**src/rtl/paint_layer_fetch_scheduler.sv**
```systemverilog
// -----------------------------------------------------------------------------
// paint_layer_fetch_scheduler
//
// Fetches the per-pixel sprite colour of up to N_LAYERS paint layers through a
// single shared sprite ROM read port, in painter priority order (index 0 first).
// As soon as a fetched layer is opaque the remaining lower-priority layers are
// reported transparent without touching the ROM. The assembled bundle is
// registered and presented to the pixel painter with a one-cycle out_valid_o.
//
// Ports
//   clk_i                 system clock
//   rst_i                 synchronous active-high reset
//   pixel_tick_i          one-cycle pulse starting a pixel slot
//   layer_hit_i           per-layer "beam inside sprite bbox", sampled on tick
//   layer_addr_i          per-layer ROM address (layer i at [i*ADDR_W +: ADDR_W])
//   rom_req_o             one-cycle ROM read strobe
//   rom_addr_o            ROM read address, valid with rom_req_o (0 otherwise)
//   rom_valid_i           ROM read data valid (latency >= 1)
//   rom_data_i            [12] transparency, [11:8] blue, [7:4] green, [3:0] red
//   layer_color_o         layer i at [i*12 +: 12]: red [3:0], green [7:4], blue [11:8]
//   layer_transparency_o  1 = layer not drawn at this pixel
//   out_valid_o           one-cycle pulse, new bundle presented
//   overrun_o             sticky: pixel_tick_i arrived while a fetch was running
//
// State     | meaning
// ----------+------------------------------------------------------------------
// S_IDLE    | waiting for pixel_tick_i; snapshot hits/addresses, clear bundle
// S_ISSUE   | strobe the ROM for the highest-priority pending layer
// S_WAIT    | wait for rom_valid_i; the final response publishes the bundle
//           | directly so data is visible one cycle after it returns
// S_DONE    | zero-hit pixel: publish the all-transparent bundle
// -----------------------------------------------------------------------------
module paint_layer_fetch_scheduler #(
   parameter int N_LAYERS = 4,
   parameter int ADDR_W   = 14
) (
   input  logic                         clk_i,
   input  logic                         rst_i,
   input  logic                         pixel_tick_i,
   input  logic [N_LAYERS-1:0]          layer_hit_i,
   input  logic [N_LAYERS*ADDR_W-1:0]   layer_addr_i,
   output logic                         rom_req_o,
   output logic [ADDR_W-1:0]            rom_addr_o,
   input  logic                         rom_valid_i,
   input  logic [12:0]                  rom_data_i,
   output logic [N_LAYERS*12-1:0]       layer_color_o,
   output logic [N_LAYERS-1:0]          layer_transparency_o,
   output logic                         out_valid_o,
   output logic                         overrun_o
);

   localparam int SEL_W = (N_LAYERS > 1) ? $clog2(N_LAYERS) : 1;

   typedef enum logic [1:0] {
      S_IDLE  = 2'd0,
      S_ISSUE = 2'd1,
      S_WAIT  = 2'd2,
      S_DONE  = 2'd3
   } state_t;

   state_t                                state_q, state_d;
   logic [N_LAYERS-1:0]                   pend_q, pend_d;
   logic [SEL_W-1:0]                      sel_q, sel_d;
   logic [N_LAYERS-1:0][ADDR_W-1:0]       addr_q;
   logic [N_LAYERS-1:0][11:0]             work_col_q, work_col_d;
   logic [N_LAYERS-1:0]                   work_tr_q, work_tr_d;
   logic [N_LAYERS-1:0][11:0]             out_col_q;
   logic [N_LAYERS-1:0]                   out_tr_q;
   logic                                  out_valid_q;
   logic                                  overrun_q;

   logic [SEL_W-1:0]                      low_idx;
   logic                                  accept_tick;
   logic                                  load_out;
   logic                                  rom_req;

   assign accept_tick = (state_q == S_IDLE) && pixel_tick_i;

   // Highest-priority pending layer = lowest set bit of the pending mask.
   always_comb begin
      low_idx = '0;
      for (int i = N_LAYERS - 1; i >= 0; i--) begin
         if (pend_q[i]) begin
            low_idx = SEL_W'(i);
         end
      end
   end

   always_comb begin
      state_d    = state_q;
      pend_d     = pend_q;
      sel_d      = sel_q;
      work_col_d = work_col_q;
      work_tr_d  = work_tr_q;
      load_out   = 1'b0;
      rom_req    = 1'b0;

      case (state_q)
         S_IDLE: begin
            if (pixel_tick_i) begin
               pend_d     = layer_hit_i;
               work_col_d = '0;
               work_tr_d  = '1;
               state_d    = S_ISSUE;
            end
         end

         S_ISSUE: begin
            if (pend_q == '0) begin
               state_d = S_DONE;
            end else begin
               rom_req         = 1'b1;
               sel_d           = low_idx;
               pend_d[low_idx] = 1'b0;
               state_d         = S_WAIT;
            end
         end

         S_WAIT: begin
            if (rom_valid_i) begin
               work_col_d[sel_q] = rom_data_i[11:0];
               work_tr_d[sel_q]  = rom_data_i[12];
               if (!rom_data_i[12]) begin
                  // Opaque: everything below is hidden, skip its fetch.
                  pend_d   = '0;
                  load_out = 1'b1;
                  state_d  = S_IDLE;
               end else if (pend_q != '0) begin
                  state_d = S_ISSUE;
               end else begin
                  load_out = 1'b1;
                  state_d  = S_IDLE;
               end
            end
         end

         S_DONE: begin
            load_out = 1'b1;
            state_d  = S_IDLE;
         end

         default: begin
            state_d = S_IDLE;
         end
      endcase
   end

   always_ff @(posedge clk_i) begin
      if (rst_i) begin
         state_q     <= S_IDLE;
         pend_q      <= '0;
         sel_q       <= '0;
         addr_q      <= '0;
         work_col_q  <= '0;
         work_tr_q   <= '1;
         out_col_q   <= '0;
         out_tr_q    <= '1;
         out_valid_q <= 1'b0;
         overrun_q   <= 1'b0;
      end else begin
         state_q     <= state_d;
         pend_q      <= pend_d;
         sel_q       <= sel_d;
         work_col_q  <= work_col_d;
         work_tr_q   <= work_tr_d;
         out_valid_q <= load_out;
         if (accept_tick) begin
            addr_q <= layer_addr_i;
         end
         if (load_out) begin
            out_col_q <= work_col_d;
            out_tr_q  <= work_tr_d;
         end
         if (pixel_tick_i && (state_q != S_IDLE)) begin
            overrun_q <= 1'b1;
         end
      end
   end

   assign rom_req_o            = rom_req;
   assign rom_addr_o           = rom_req ? addr_q[low_idx] : '0;
   assign layer_color_o        = out_col_q;
   assign layer_transparency_o = out_tr_q;
   assign out_valid_o          = out_valid_q;
   assign overrun_o            = overrun_q;

endmodule

```
**config.mk**
```make
export PLATFORM = ihp-sg13g2
export DESIGN_NAME = paint_layer_fetch_scheduler
export DESIGN_NICKNAME = d
export VERILOG_FILES = /design/src/rtl/paint_layer_fetch_scheduler.sv
export SDC_FILE = /design/constraint.sdc
export NUM_CORES = 1
export LEC_CHECK = 0
export BUFFER_PORTS_ARGS = -buffer_cell sg13g2_buf_4
export CAP_MARGIN = 25
export CORE_MARGIN = 17
export CORE_UTILIZATION = 48
export CTS_CLUSTER_SIZE = 4
export DETAILED_ROUTE_END_ITERATION = 6
export PLACE_DENSITY = 0.71
export SETUP_SLACK_MARGIN = 0.05
export SYNTH_ARGS = -nofsm -noshare
export SYNTH_HDL_FRONTEND = slang
export SYNTH_SLANG_ARGS = --single-unit
```
**constraint.sdc**
```tcl
create_clock -name clk_i -period 2.03 [get_ports clk_i]
set_input_delay 0.203 -clock clk_i [delete_from_list [all_inputs] [get_ports clk_i]]
set_output_delay 0.203 -clock clk_i [all_outputs]
set_load 0.05 [all_outputs]
```
==> results.md, run 1 <==
- Status: complete, but fails checks
- Failing checks: fanout limit
- Finished Core Util: 65.9%
- Multi-input combinational cell area: 5380 µm²
- IO Port Bufs: 145
- Via density: 5.41
- Max FO, Critical Path: 8
- IO Pins: 146
- Chip width: 210 µm
- Vias: 6,841
- Total congestion overflow: 0
- R2R depth: 7
- Max-fanout violation count: 1
- Slowest stage delay, CP: 0.23 ns
- CTS tree: done
- Antenna violations before repair: 0
- Setup TNS: 0 ns
- Worst setup EP type: output port
- Final critical-path required period: 1.77 ns
- Post-synth top flop: dfrbpq_1
- Post-Synthesis Cells: 824
- Core ar.: 30,500 µm²
- Area of the die: 44,100 µm²
- Synth warn: 1
- Layout Cells excl Fill: 1,264
- Dominant cell type by area after synthesis: dfrbpq_1
- Slowest cell on crit path: dfrbpq_1
- R2R setup slack: 0.38 ns
- DR pass1 iterations: 5
- Tapcell count: 0
- Area Overhead vs Synth: 35.2%
- Max_cap viols: 0
- Hold path startpoint: layer_addr_i[16]
- Clock buffers created by TritonCTS: 49
- Area contributors post-synth: dfrbpq_1, a21oi_1, nand2_1
- Library cells used by synthesis: 32
- PwrDens: 452 nW/µm²
- Clock latency on the worst-skew pair: 0.37 ns
- DRC: 0
- First-pass GRT wire length: 48,900 µm
- Synth top area share: 56.0%
- Ratio of cells with drive above 1 in the final layout: 18.2%
- Initial Utilization: 48.7%
- Kind of critical path: reg2out
- Worst Skew: 0.00851 ns
- Startpoint Class: flop
- Commonest cells post-synth: dfrbpq_1, nand2_1, a21oi_1
- Routability cong.: 0.540
- FF/Latch Area: 8330 µm²
- Pleak: 792 nW
- Final setup fails: 0
- Critical path cell sequence: buf_1 -> nor2_1 -> and2_1 -> buf_1 -> a221oi_1 -> nor2_1 -> buf_4
- Top-count cell post-synth: dfrbpq_1
- Hold WS: 0.0171 ns
- Routed WL: 31,400 µm
- FILL cells: 1,514
- Hold Path Sink: addr_q[16]
- HPWL after DPL: 24,500 µm
- CTS sink count: 170
- WP data required: 1.83 ns
- Post-placement cell count: 1,167
- Hold Path Depth: 3
- Cell area after layout: 20,100 µm²
- Row count: 46
- Clock buffer depth: 3
- Initial DRC count: 357
- Hold crit path type: in2reg
- Final hold vios: 0
- Wire length per cell: 24.8 µm
- Fin crit share: 87.4%
- Seq/Total Area, Yosys: 56.0%
- Max-slew violations: 0
- Worst slew pin tran: 0.387 ns
- Reg2reg end: addr_q[54]
- Slew HR: 84.6%
- Antenna Nets Post-Route: 0
- Avg Cell Area, Syn: 18.1 µm²
- Final nets: 1,333
- Peak VDD IR: 7.81 mV
- Largest net degree at the start of global routing: 17
- Root Buffer: buf_8
- Overall Global Routing Usage: 9.55%
- CTS clk-pin slew, worst paths: 0.03 ns
- Fmax achieved: 563 MHz
- Vias in the first global route: 7,070
- CP Data Arrival Time: 1.57 ns
- H-tree Lvls: 5
- Worst R2R Start: state_q[0]
- RSZ-0062 raised after global routing: no
- Syn Std Cell Area: 14,900 µm²
- ANT cells: 0
- DP Area: 18,000 µm²
- Register bit total from synthesis: 170
- Die span in y: 210 µm
registers in the layout (all words and copies together) (netlist names):
signal                cells
work_tr_q                 4
layer_color_o            48
overrun_o                 1
out_valid_o               1
sel_q                     2
addr_q                   56
layer_transparency_o      4
work_col_q               48
pend_q                    4
state_q                   2
through the flow:
stage	power (W)	setup WS (ns)
after floorplan	0.00538	0.747
after CTS	0.00914	0.210
after detailed placement	0.00565	0.568
after global placement	0.00564	0.605
final	0.00910	0.255
after global routing	0.00940	0.105
critical path: cells and delay by family, from the launching register on:
family                 cells  cell delay (ns)
and+or+nand+nor            3             0.40
AOI/OAI and AO/OA          1             0.11
buffers and inverters      3             0.46
DFF                        1             0.23
what timing repair did:
item,4_1_cts,5_1_grt
resized for setup,0,0
setup buffers,0,2
hold buffers,36,0
endpoints found under the setup margin,0,2
hold endpoints to repair,35,0
cell type report:
cell class | count | share of cell area, %
Sequential cell | 170 | 41.4
Multi-Input combinational cell | 551 | 26.7
Timing Repair Buffer | 291 | 17.4
Clock buffer | 49 | 7.48
Tie cell | 170 | 6.13
Inverter | 23 | 0.622
Clock inverter | 10 | 0.271
cells in the final DEF (no fill, tap or decap), types with 5 or more instances in the layout:
cell,count
a21oi_1,122
a21oi_2,11
a221oi_1,19
buf_1,106
buf_16,16
buf_4,145
buf_8,33
dfrbpq_1,170
dlygate4sd3_1,36
inv_1,33
mux2_1,37
mux2_2,13
nand2_1,138
nand3b_1,14
nor2_1,66
nor3_1,5
o21ai_1,99
tiehi,170
worst max path at each step:
stage / start / endpoint / slack [ns]
detailed placement: rom_valid_i / layer_color_o[26] / 0.57
global placement: rom_valid_i / layer_color_o[33] / 0.61
floorplan: pend_q[2] / rom_addr_o[10] / 0.75
CTS: pend_q[1] / rom_addr_o[4] / 0.21
finish: pend_q[1] / rom_addr_o[13] / 0.26
global route: pend_q[1] / rom_addr_o[4] / 0.10
report_power, final:
group / switching [W] / internal, W / total [W]
Combinational: 0.000523 / 0.000337 / 0.000860
Clock: 0.00109 / 0.00235 / 0.00344
Sequential: 0.0000695 / 0.00474 / 0.00481
logic make-up after synthesis:
logic type             after synthesis  synth area share [%]
AOI/OAI and AO/OA                  253                  16.5
and+or+nand+nor                    248                  13.3
DFF                                170                  56.0
buffers and inverters              102                  7.84
muxes                               50                  6.26
other                                1                0.0488
routing by layer:
layer | part of all wire [%] | routed length, µm | GRT usage, % | vias to the layer above
Metal1 | - | - | - | 3653
Metal2 | 55 | 17400 | 25.4 | 3065
Metal3 | 42 | 13200 | 14.1 | 123
Metal4 | 2.5 | 771 | 0 | 0
Metal5 | 0 | 0 | 0 | -
Power figures use the tool's default switching activity.
==> inputs of run 2 (changes only) <==
--- a/config.mk
+++ b/config.mk
@@ -5,6 +5,7 @@
 export SDC_FILE = /design/constraint.sdc
 export NUM_CORES = 1
 export LEC_CHECK = 0
+export ABC_AREA = 1
 export BUFFER_PORTS_ARGS = -buffer_cell sg13g2_buf_4
 export CAP_MARGIN = 25
 export CORE_MARGIN = 17
==> run 2 against run 1 <==
The run still ends with fanout limit unresolved. Flip-flop and latch count unchanged. Cell area grew 1.8%. Routed wire length increased by 2.4%. Synthesized area up 2.7%. Largest cell class unchanged.
==> results.md, run 2 <==
- Hold crit path type: in2reg
- Root Buffer: buf_8
- Seq/Total Area, Yosys: 54.5% (-1.5 points)
- Power share of the clock group: 34.2% (-3.5 points)
- Most frequent cells in the layout: nand2_1, dfrbpq_1, tiehi
- WP data required: 1.83 ns (about the same)
- CP Data Arrival Time: 1.58 ns (about the same)
- Clock latency on the worst-skew pair: 0.38 ns (about the same)
- Slowest stage delay, CP: 0.33 ns (+0.10 ns)
- IO Pins: 146 (unchanged)
- Die span in y: 212 µm (+1.1%)
- Top-count cell post-synth: nand2_1
- First-pass GRT wire length: 50,300 µm (+2.9%)
- DRC: 0 (unchanged)
- Post-synthesis mux area share: 0% (-6.3 points)
- PwrDens: 493 nW/µm² (+9.0%)
- Worst setup EP type: output port
- Xor/xnor cell area share of the yosys netlist: 0% (unchanged)
- Peak VDD IR: 11.8 mV (+51%)
- Overall Global Routing Usage: 9.61% (+0.058 points)
- Max-fanout violation count: 1 (unchanged)
- Vias in the first global route: 7,825 (+11%)
- Post-synth top flop: dfrbpq_1
- Area of the die: 45,100 µm² (+2.3%)
- Area Overhead vs Synth: 34.0%
- Syn Std Cell Area: 15,300 µm² (+2.7%)
- Multi-input combinational cell area: 5810 µm² (+8.0%)
- Final setup fails: 0 (unchanged)
- Final WS setup: 0.243 ns (-0.0121 ns)
- Final nets: 1,480 (+11%)
- Slew HR: 83.6% (-0.95 points)
- Initial Utilization: 49.4% (+0.66 points)
- Comb power frac: 15.6% (+6.2 points)
- Largest net degree at the start of global routing: 17 (unchanged)
- Wire length per cell: 22.8 µm (-8.3%)
- Antenna violations before repair: 0 (unchanged)
- Ratio of cells with drive above 1 in the final layout: 15.7% (-2.5 points)
- CTS tree: done
- Kind of critical path: reg2out
- Fin crit share: 88.0% (+0.60 points)
- DR pass1 iterations: 4 (-1)
- Max reg flops: 56 (unchanged)
- Slowest cell on crit path: nor3_1
- Clock buffers created by TritonCTS: 49 (unchanged)
- Post-synthesis compound-gate area fraction: 12.7% (-3.9 points)
- Via density: 5.20 (-4.0%)
- Clock buffer depth: 3 (unchanged)
- Switching Share: 22.0% (+3.5 points)
- IO Port Bufs: 145 (unchanged)
- RSZ-0062 raised after global routing: no
- Max FO, Critical Path: 7 (-1)
- HPWL after DPL: 25,400 µm (+4.1%)
- Initial DRC count: 351 (-1.7%)
- Tapcell count: 0 (unchanged)
- Final hold vios: 0 (unchanged)
- FILL cells: 1,581 (+4.4%)
- Synth warn: 1 (unchanged)
- Register name with the most flops: addr_q
- Most common cell after layout, fill and taps aside: nand2_1
- Post-CTS Setup Bufs: 0 (unchanged)
- Status: complete, but fails checks
- Final critical-path required period: 1.79 ns (+0.0121 ns)
- Max_cap viols: 0 (unchanged)
- Synth top area share: 54.5% (-1.5 points)
- Area contributors post-synth: dfrbpq_1, nand2_1, a21oi_1
- Row count: 46 (unchanged)
- Antenna Nets Post-Route: 0 (unchanged)
- Max-slew violations: 0 (unchanged)
- CTS sink count: 170 (unchanged)
- Routed WL: 32,100 µm (+2.4%)
- Avg Cell Area, Syn: 15.4 µm² (-15%)
- Switch Pwr: 0.00222 W (+32%)
- Dominant cell type by area after synthesis: dfrbpq_1
- Chip width: 212 µm (+1.1%)
- Routability cong.: 0.531 (-1.6%)
- Commonest cells post-synth: nand2_1, dfrbpq_1, a21oi_1
- Worst Skew: 0.0134 ns (+0.00493 ns)
- Flop pwr share: 50.2% (-2.6 points)
- Core ar.: 31,000 µm² (+1.4%)
- Largest family of logic cells by synthesized area: simple AND/OR/NAND/NOR gates
- Worst slew pin tran: 0.411 ns (+0.0238 ns)
- Post-Synthesis Cells: 993 (+21%)
- Total congestion overflow: 0 (unchanged)
- Vias: 7,334 (+7.2%)
- Pleak: 789 nW (-0.41%)
- FF/Latch Area: 8330 µm² (unchanged)
- Register bit total from synthesis: 170 (unchanged)
- Setup TNS: 0 ns (unchanged)
- Startpoint Class: flop
- CTS clk-pin slew, worst paths: 0.03 ns (about the same)
- Failing checks: fanout limit
- ANT cells: 0 (unchanged)
- Simple-gate share of the synthesized area: 25.3% (+12 points)
- Fmax achieved: 560 MHz (-0.68%)
- Internal power: 0.00787 W (+6.1%)
- Library cells used by synthesis: 23 (-28%)
- H-tree Lvls: 5 (unchanged)
- Setup WS pre-CTS: 0.563 ns (-0.00443 ns)
- Power Total: 0.0101 W (+11%)
- Critical path cell sequence: inv_1 -> nor3_1 -> buf_1 -> a22oi_1 -> a21oi_1 -> buf_4
-- run 2: worst max-delay path, delay by kind of cell, from the launching register on --
| kind | cells | cell delay, ns |
|---|---|---|
| DFF | 1 | 0.20 |
| AOI/OAI and AO/OA | 2 | 0.26 |
| and+or+nand+nor | 1 | 0.33 |
| buffers and inverters | 3 | 0.42 |
-- run 2: kinds of logic after synthesis --
group	Yosys count
other cells	1
flops	170
simple gates	467
buf+inv	145
compound gates	210
-- run 2: cell type report --
type	instances	area share, %
clock inverters	10	0.266
repair buffers	262	15.3
tie cells	170	6.03
clock buffers	49	7.35
flip-flops and latches	170	40.7
inverters	73	1.99
multi-input cells	677	28.4
-- run 2: routing by layer --
layer   routed length, µm  part of all wire, %  global-route usage, %  up-vias
Metal1                  -                    -                      -     4026
Metal2              16200                   50                   21.9     3233
Metal3              15600                   49                   17.0       71
Metal4                268                 0.83                      0        4
Metal5                 10                0.031                      0        -
-- run 2: repair_timing --
action | in CTS | in global routing
hold buffers | 19 | 1
hold endpoints to repair | 20 | 1
resized for setup | 0 | 1
endpoints found under the setup margin | 0 | 2
-- run 2: worst paths after layout --
check,from,to,slack [ns],cells past startpoint
setup / recovery,pend_q[2],rom_addr_o[5],0.24,6
hold / removal,layer_addr_i[45],addr_q[45],0.01,3
setup reg to reg,state_q[1],addr_q[50],0.53,8
hold reg to reg,addr_q[27],addr_q[27],0.29,2
-- run 2: power by group through the flow --
stage               Clock [W]  Combinational (W)  Sequential [W]
global route          0.00364            0.00173         0.00508
global placement            0            0.00152         0.00510
detailed placement          0            0.00154         0.00510
CTS                   0.00349            0.00157         0.00507
finish                0.00346            0.00157         0.00506
floorplan                   0           0.000867         0.00527
-- run 2: through the flow --
| step | std cells | hold slack [ns] | instance area [µm²] | util (%) |
|---|---|---|---|---|
| after detailed placement | 1332 | 0.285 | 18600 | 60.0 |
| after global routing | 1411 | 0.000793 | 20500 | 66.1 |
| after CTS | 1410 | 0.000232 | 20500 | 66.1 |
| after floorplan | 1162 | 0.270 | 16500 | - |
| after global placement | 1332 | 0.284 | 18600 | 60.0 |
| final | 1411 | 0.0129 | 20500 | 66.1 |
==> inputs of run 3 (changes only) <==
--- a/config.mk
+++ b/config.mk
@@ -12,6 +12,7 @@
 export CORE_UTILIZATION = 48
 export CTS_CLUSTER_SIZE = 4
 export DETAILED_ROUTE_END_ITERATION = 6
+export MAX_ROUTING_LAYER = Metal4
 export PLACE_DENSITY = 0.71
 export SETUP_SLACK_MARGIN = 0.05
 export SYNTH_ARGS = -nofsm -noshare
==> constraint.sdc (replaced) <==
create_clock -name clk_i -period 2.05 [get_ports clk_i]
set_input_delay 0.205 -clock clk_i [delete_from_list [all_inputs] [get_ports clk_i]]
set_output_delay 0.205 -clock clk_i [all_outputs]
set_load 0.05 [all_outputs]
==> run 3 against run 2 <==
The flow still finishes with violations (fanout limit). Core utilization grew 0.10 points. Non-clock buffer count grew 1. Sequential share of layout area shrank 0.061 points. Via count grew 0.20%. Critical path type unchanged. Largest power group unchanged.
==> results.md, run 3 (same netlist as run 2, synthesis figures left out) <==
- Max-fanout violation count: 1 (unchanged)
- Cell area after layout: 20,500 µm² (+0.15%)
- Multi-input combinational cell area: 5810 µm² (unchanged)
- CTS sink count: 170 (unchanged)
- R2R depth: 8 (unchanged)
- GRT busiest layer: Metal2
- Core ar.: 31,000 µm² (unchanged)
- Max FO, Critical Path: 8 (+1)
- Max_cap viols: 0 (unchanged)
- First-pass GRT wire length: 50,800 µm (+1.0%)
- Overall Global Routing Usage: 13.3% (+3.7 points)
- GR Metal4 Demand/Resource: 0.313% (+0.31 points)
- Max-slew violations: 0 (unchanged)
- RSZ-0062 raised after global routing: no
- Reg2reg end: addr_q[34]
- Status: complete, but fails checks
- Final hold vios: 0 (unchanged)
- CTS clk-pin slew, worst paths: 0.03 ns (about the same)
- DR pass1 iterations: 4 (unchanged)
- Routability cong.: 0.656 (+24%)
- Register name with the most flops: addr_q
- Worst slew pin tran: 0.417 ns (+0.00559 ns)
- Hold crit path type: in2reg
- Fmax achieved: 546 MHz
- Ratio of cells with drive above 1 in the final layout: 15.9% (+0.20 points)
- Row count: 46 (unchanged)
- Failing checks: fanout limit
- Most frequent cells in the layout: nand2_1, dfrbpq_1, tiehi
- Clock buffer depth: 3 (unchanged)
- CTS tree: done
- Pleak: 788 nW (-0.14%)
- Worst R2R Start: state_q[0]
- Slowest stage delay, CP: 0.33 ns (about the same)
- FILL cells: 1,583 (+0.13%)
- CP Depth: 6 (unchanged)
- IO Pins: 146 (unchanged)
- Worst setup EP type: output port
- Root Buffer: buf_8
- Metal2 Use GR: 22.0% (+0.098 points)
- WP data required: 1.85 ns (+0.02 ns)
- Buf/Inv on CP: 2 (-1)
- Vias: 7,349 (+0.20%)
- Worst Skew: 0.00712 ns (-0.00632 ns)
- Vias in the first global route: 7,959 (+1.7%)
- CP Data Arrival Time: 1.63 ns (+0.05 ns)
- CP endpoint: rom_addr_o[9]
- Peak VDD IR: 20.4 mV (+73%)
- H-tree Lvls: 5 (unchanged)
- HPWL after DPL: 25,400 µm (-0.37%)
- Initial DRC count: 282 (-20%)
- CP startpoint: pend_q[0]
- Final setup fails: 0 (unchanged)
- Critical path cell sequence: nor2_2 -> nor2b_1 -> buf_2 -> a22oi_1 -> a21oi_1 -> buf_4
- PwrDens: 488 nW/µm² (-1.1%)
- Setup TNS: 0 ns (unchanged)
- Metal3 Use GR: 16.7% (-0.30 points)
- Antenna violations before repair: 0 (unchanged)
- Wire length per cell: 22.9 µm (+0.53%)
- Hold WS: 0.0188 ns (+0.00592 ns)
- Slew HR: 83.4% (-0.22 points)
- Largest net degree at the start of global routing: 17 (unchanged)
- ANT cells: 0 (unchanged)
- Kind of critical path: reg2out
- Via density: 5.20 (+0.13%)
- Top Family by Delay on Critical Path: simple AND/OR/NAND/NOR gates
- Fin crit share: 89.4%
- Most common cell after layout, fill and taps aside: nand2_1
- Area of the die: 45,100 µm² (unchanged)
- Clock buffers created by TritonCTS: 49 (unchanged)
- Final critical-path required period: 1.83 ns
- Final nets: 1,481 (+0.068%)
- IO Port Bufs: 145 (unchanged)
- DP Area: 18,600 µm² (about the same)
- DRC: 0 (unchanged)
- Die span in y: 212 µm (unchanged)
- Initial Utilization: 49.4% (unchanged)
- Total congestion overflow: 0 (unchanged)
- Max reg flops: 56 (unchanged)
- Tapcell count: 0 (unchanged)
- Area Overhead vs Synth: 34.2%
- Startpoint Class: flop
- Clock latency on the worst-skew pair: 0.37 ns (about the same)
- Antenna Nets Post-Route: 0 (unchanged)
- R2R setup slack: 0.46 ns (-0.07 ns)
- Slowest cell on crit path: nor2b_1
- FF/Latch Area: 8330 µm² (unchanged)
- Chip width: 212 µm (unchanged)
- Routed WL: 32,300 µm (+0.60%)
[run 3: metal layers]
metal	routed length, µm	share of wire [%]	vias to the layer above
Metal1	-	-	4018
Metal5	0	0	-
Metal4	617	1.9	0
Metal3	15500	48	85
Metal2	16300	50	3246
[run 3: worst register-to-register path: cells and delay by family, from the launching register on]
family,cells,stage delay [ns]
DFF,1,0.24
and+or+nand+nor,1,0.14
AOI/OAI and AO/OA,2,0.17
buffers and inverters,5,0.93
[run 3: metrics by stage]
step | cells | setup slack, ns | util (%) | total power [W]
finish | 1412 | 0.217 | 66.2 | 0.0100
global route | 1412 | 0.0774 | 66.2 | 0.0104
CTS | 1410 | 0.151 | 66.1 | 0.0100
detailed placement | 1331 | 0.476 | 60.0 | 0.00658
global placement | 1331 | 0.496 | 60.0 | 0.00656
floorplan | 1162 | 0.750 | - | 0.00608
[run 3: timing repair]
action / in CTS / in global routing
setup buffers: 0 / 0
endpoints found under the hold margin: 20 / 2
hold buffers: 20 / 2
endpoints found under the setup margin: 0 / 6
resized for setup: 0 / 1
[run 3: cell type report]
cell class	instances	area share, %
clock buffers	49	7.33
repair buffers	263	15.5
flip-flops and latches	170	40.6
tie cells	170	6.02
multi-input cells	677	28.3
inverters	73	1.99
clock inverters	10	0.265
[run 3: how the worst min path moves through the flow]
stage	slack, ns	cells past startpoint	endpoint	startpoint
floorplan	0.27	2	addr_q[12]	addr_q[12]
global placement	0.29	2	addr_q[10]	addr_q[10]
detailed placement	0.29	2	addr_q[19]	addr_q[19]
CTS	0.0006	3	addr_q[34]	layer_addr_i[34]
global route	0.007	3	addr_q[30]	layer_addr_i[30]
finish	0.02	3	addr_q[45]	layer_addr_i[45]
[run 3: power breakdown]
part           switching, W  total, W  internal [W]
registers          0.000108   0.00501       0.00490
logic               0.00100   0.00157      0.000569
clock network       0.00109   0.00342       0.00233
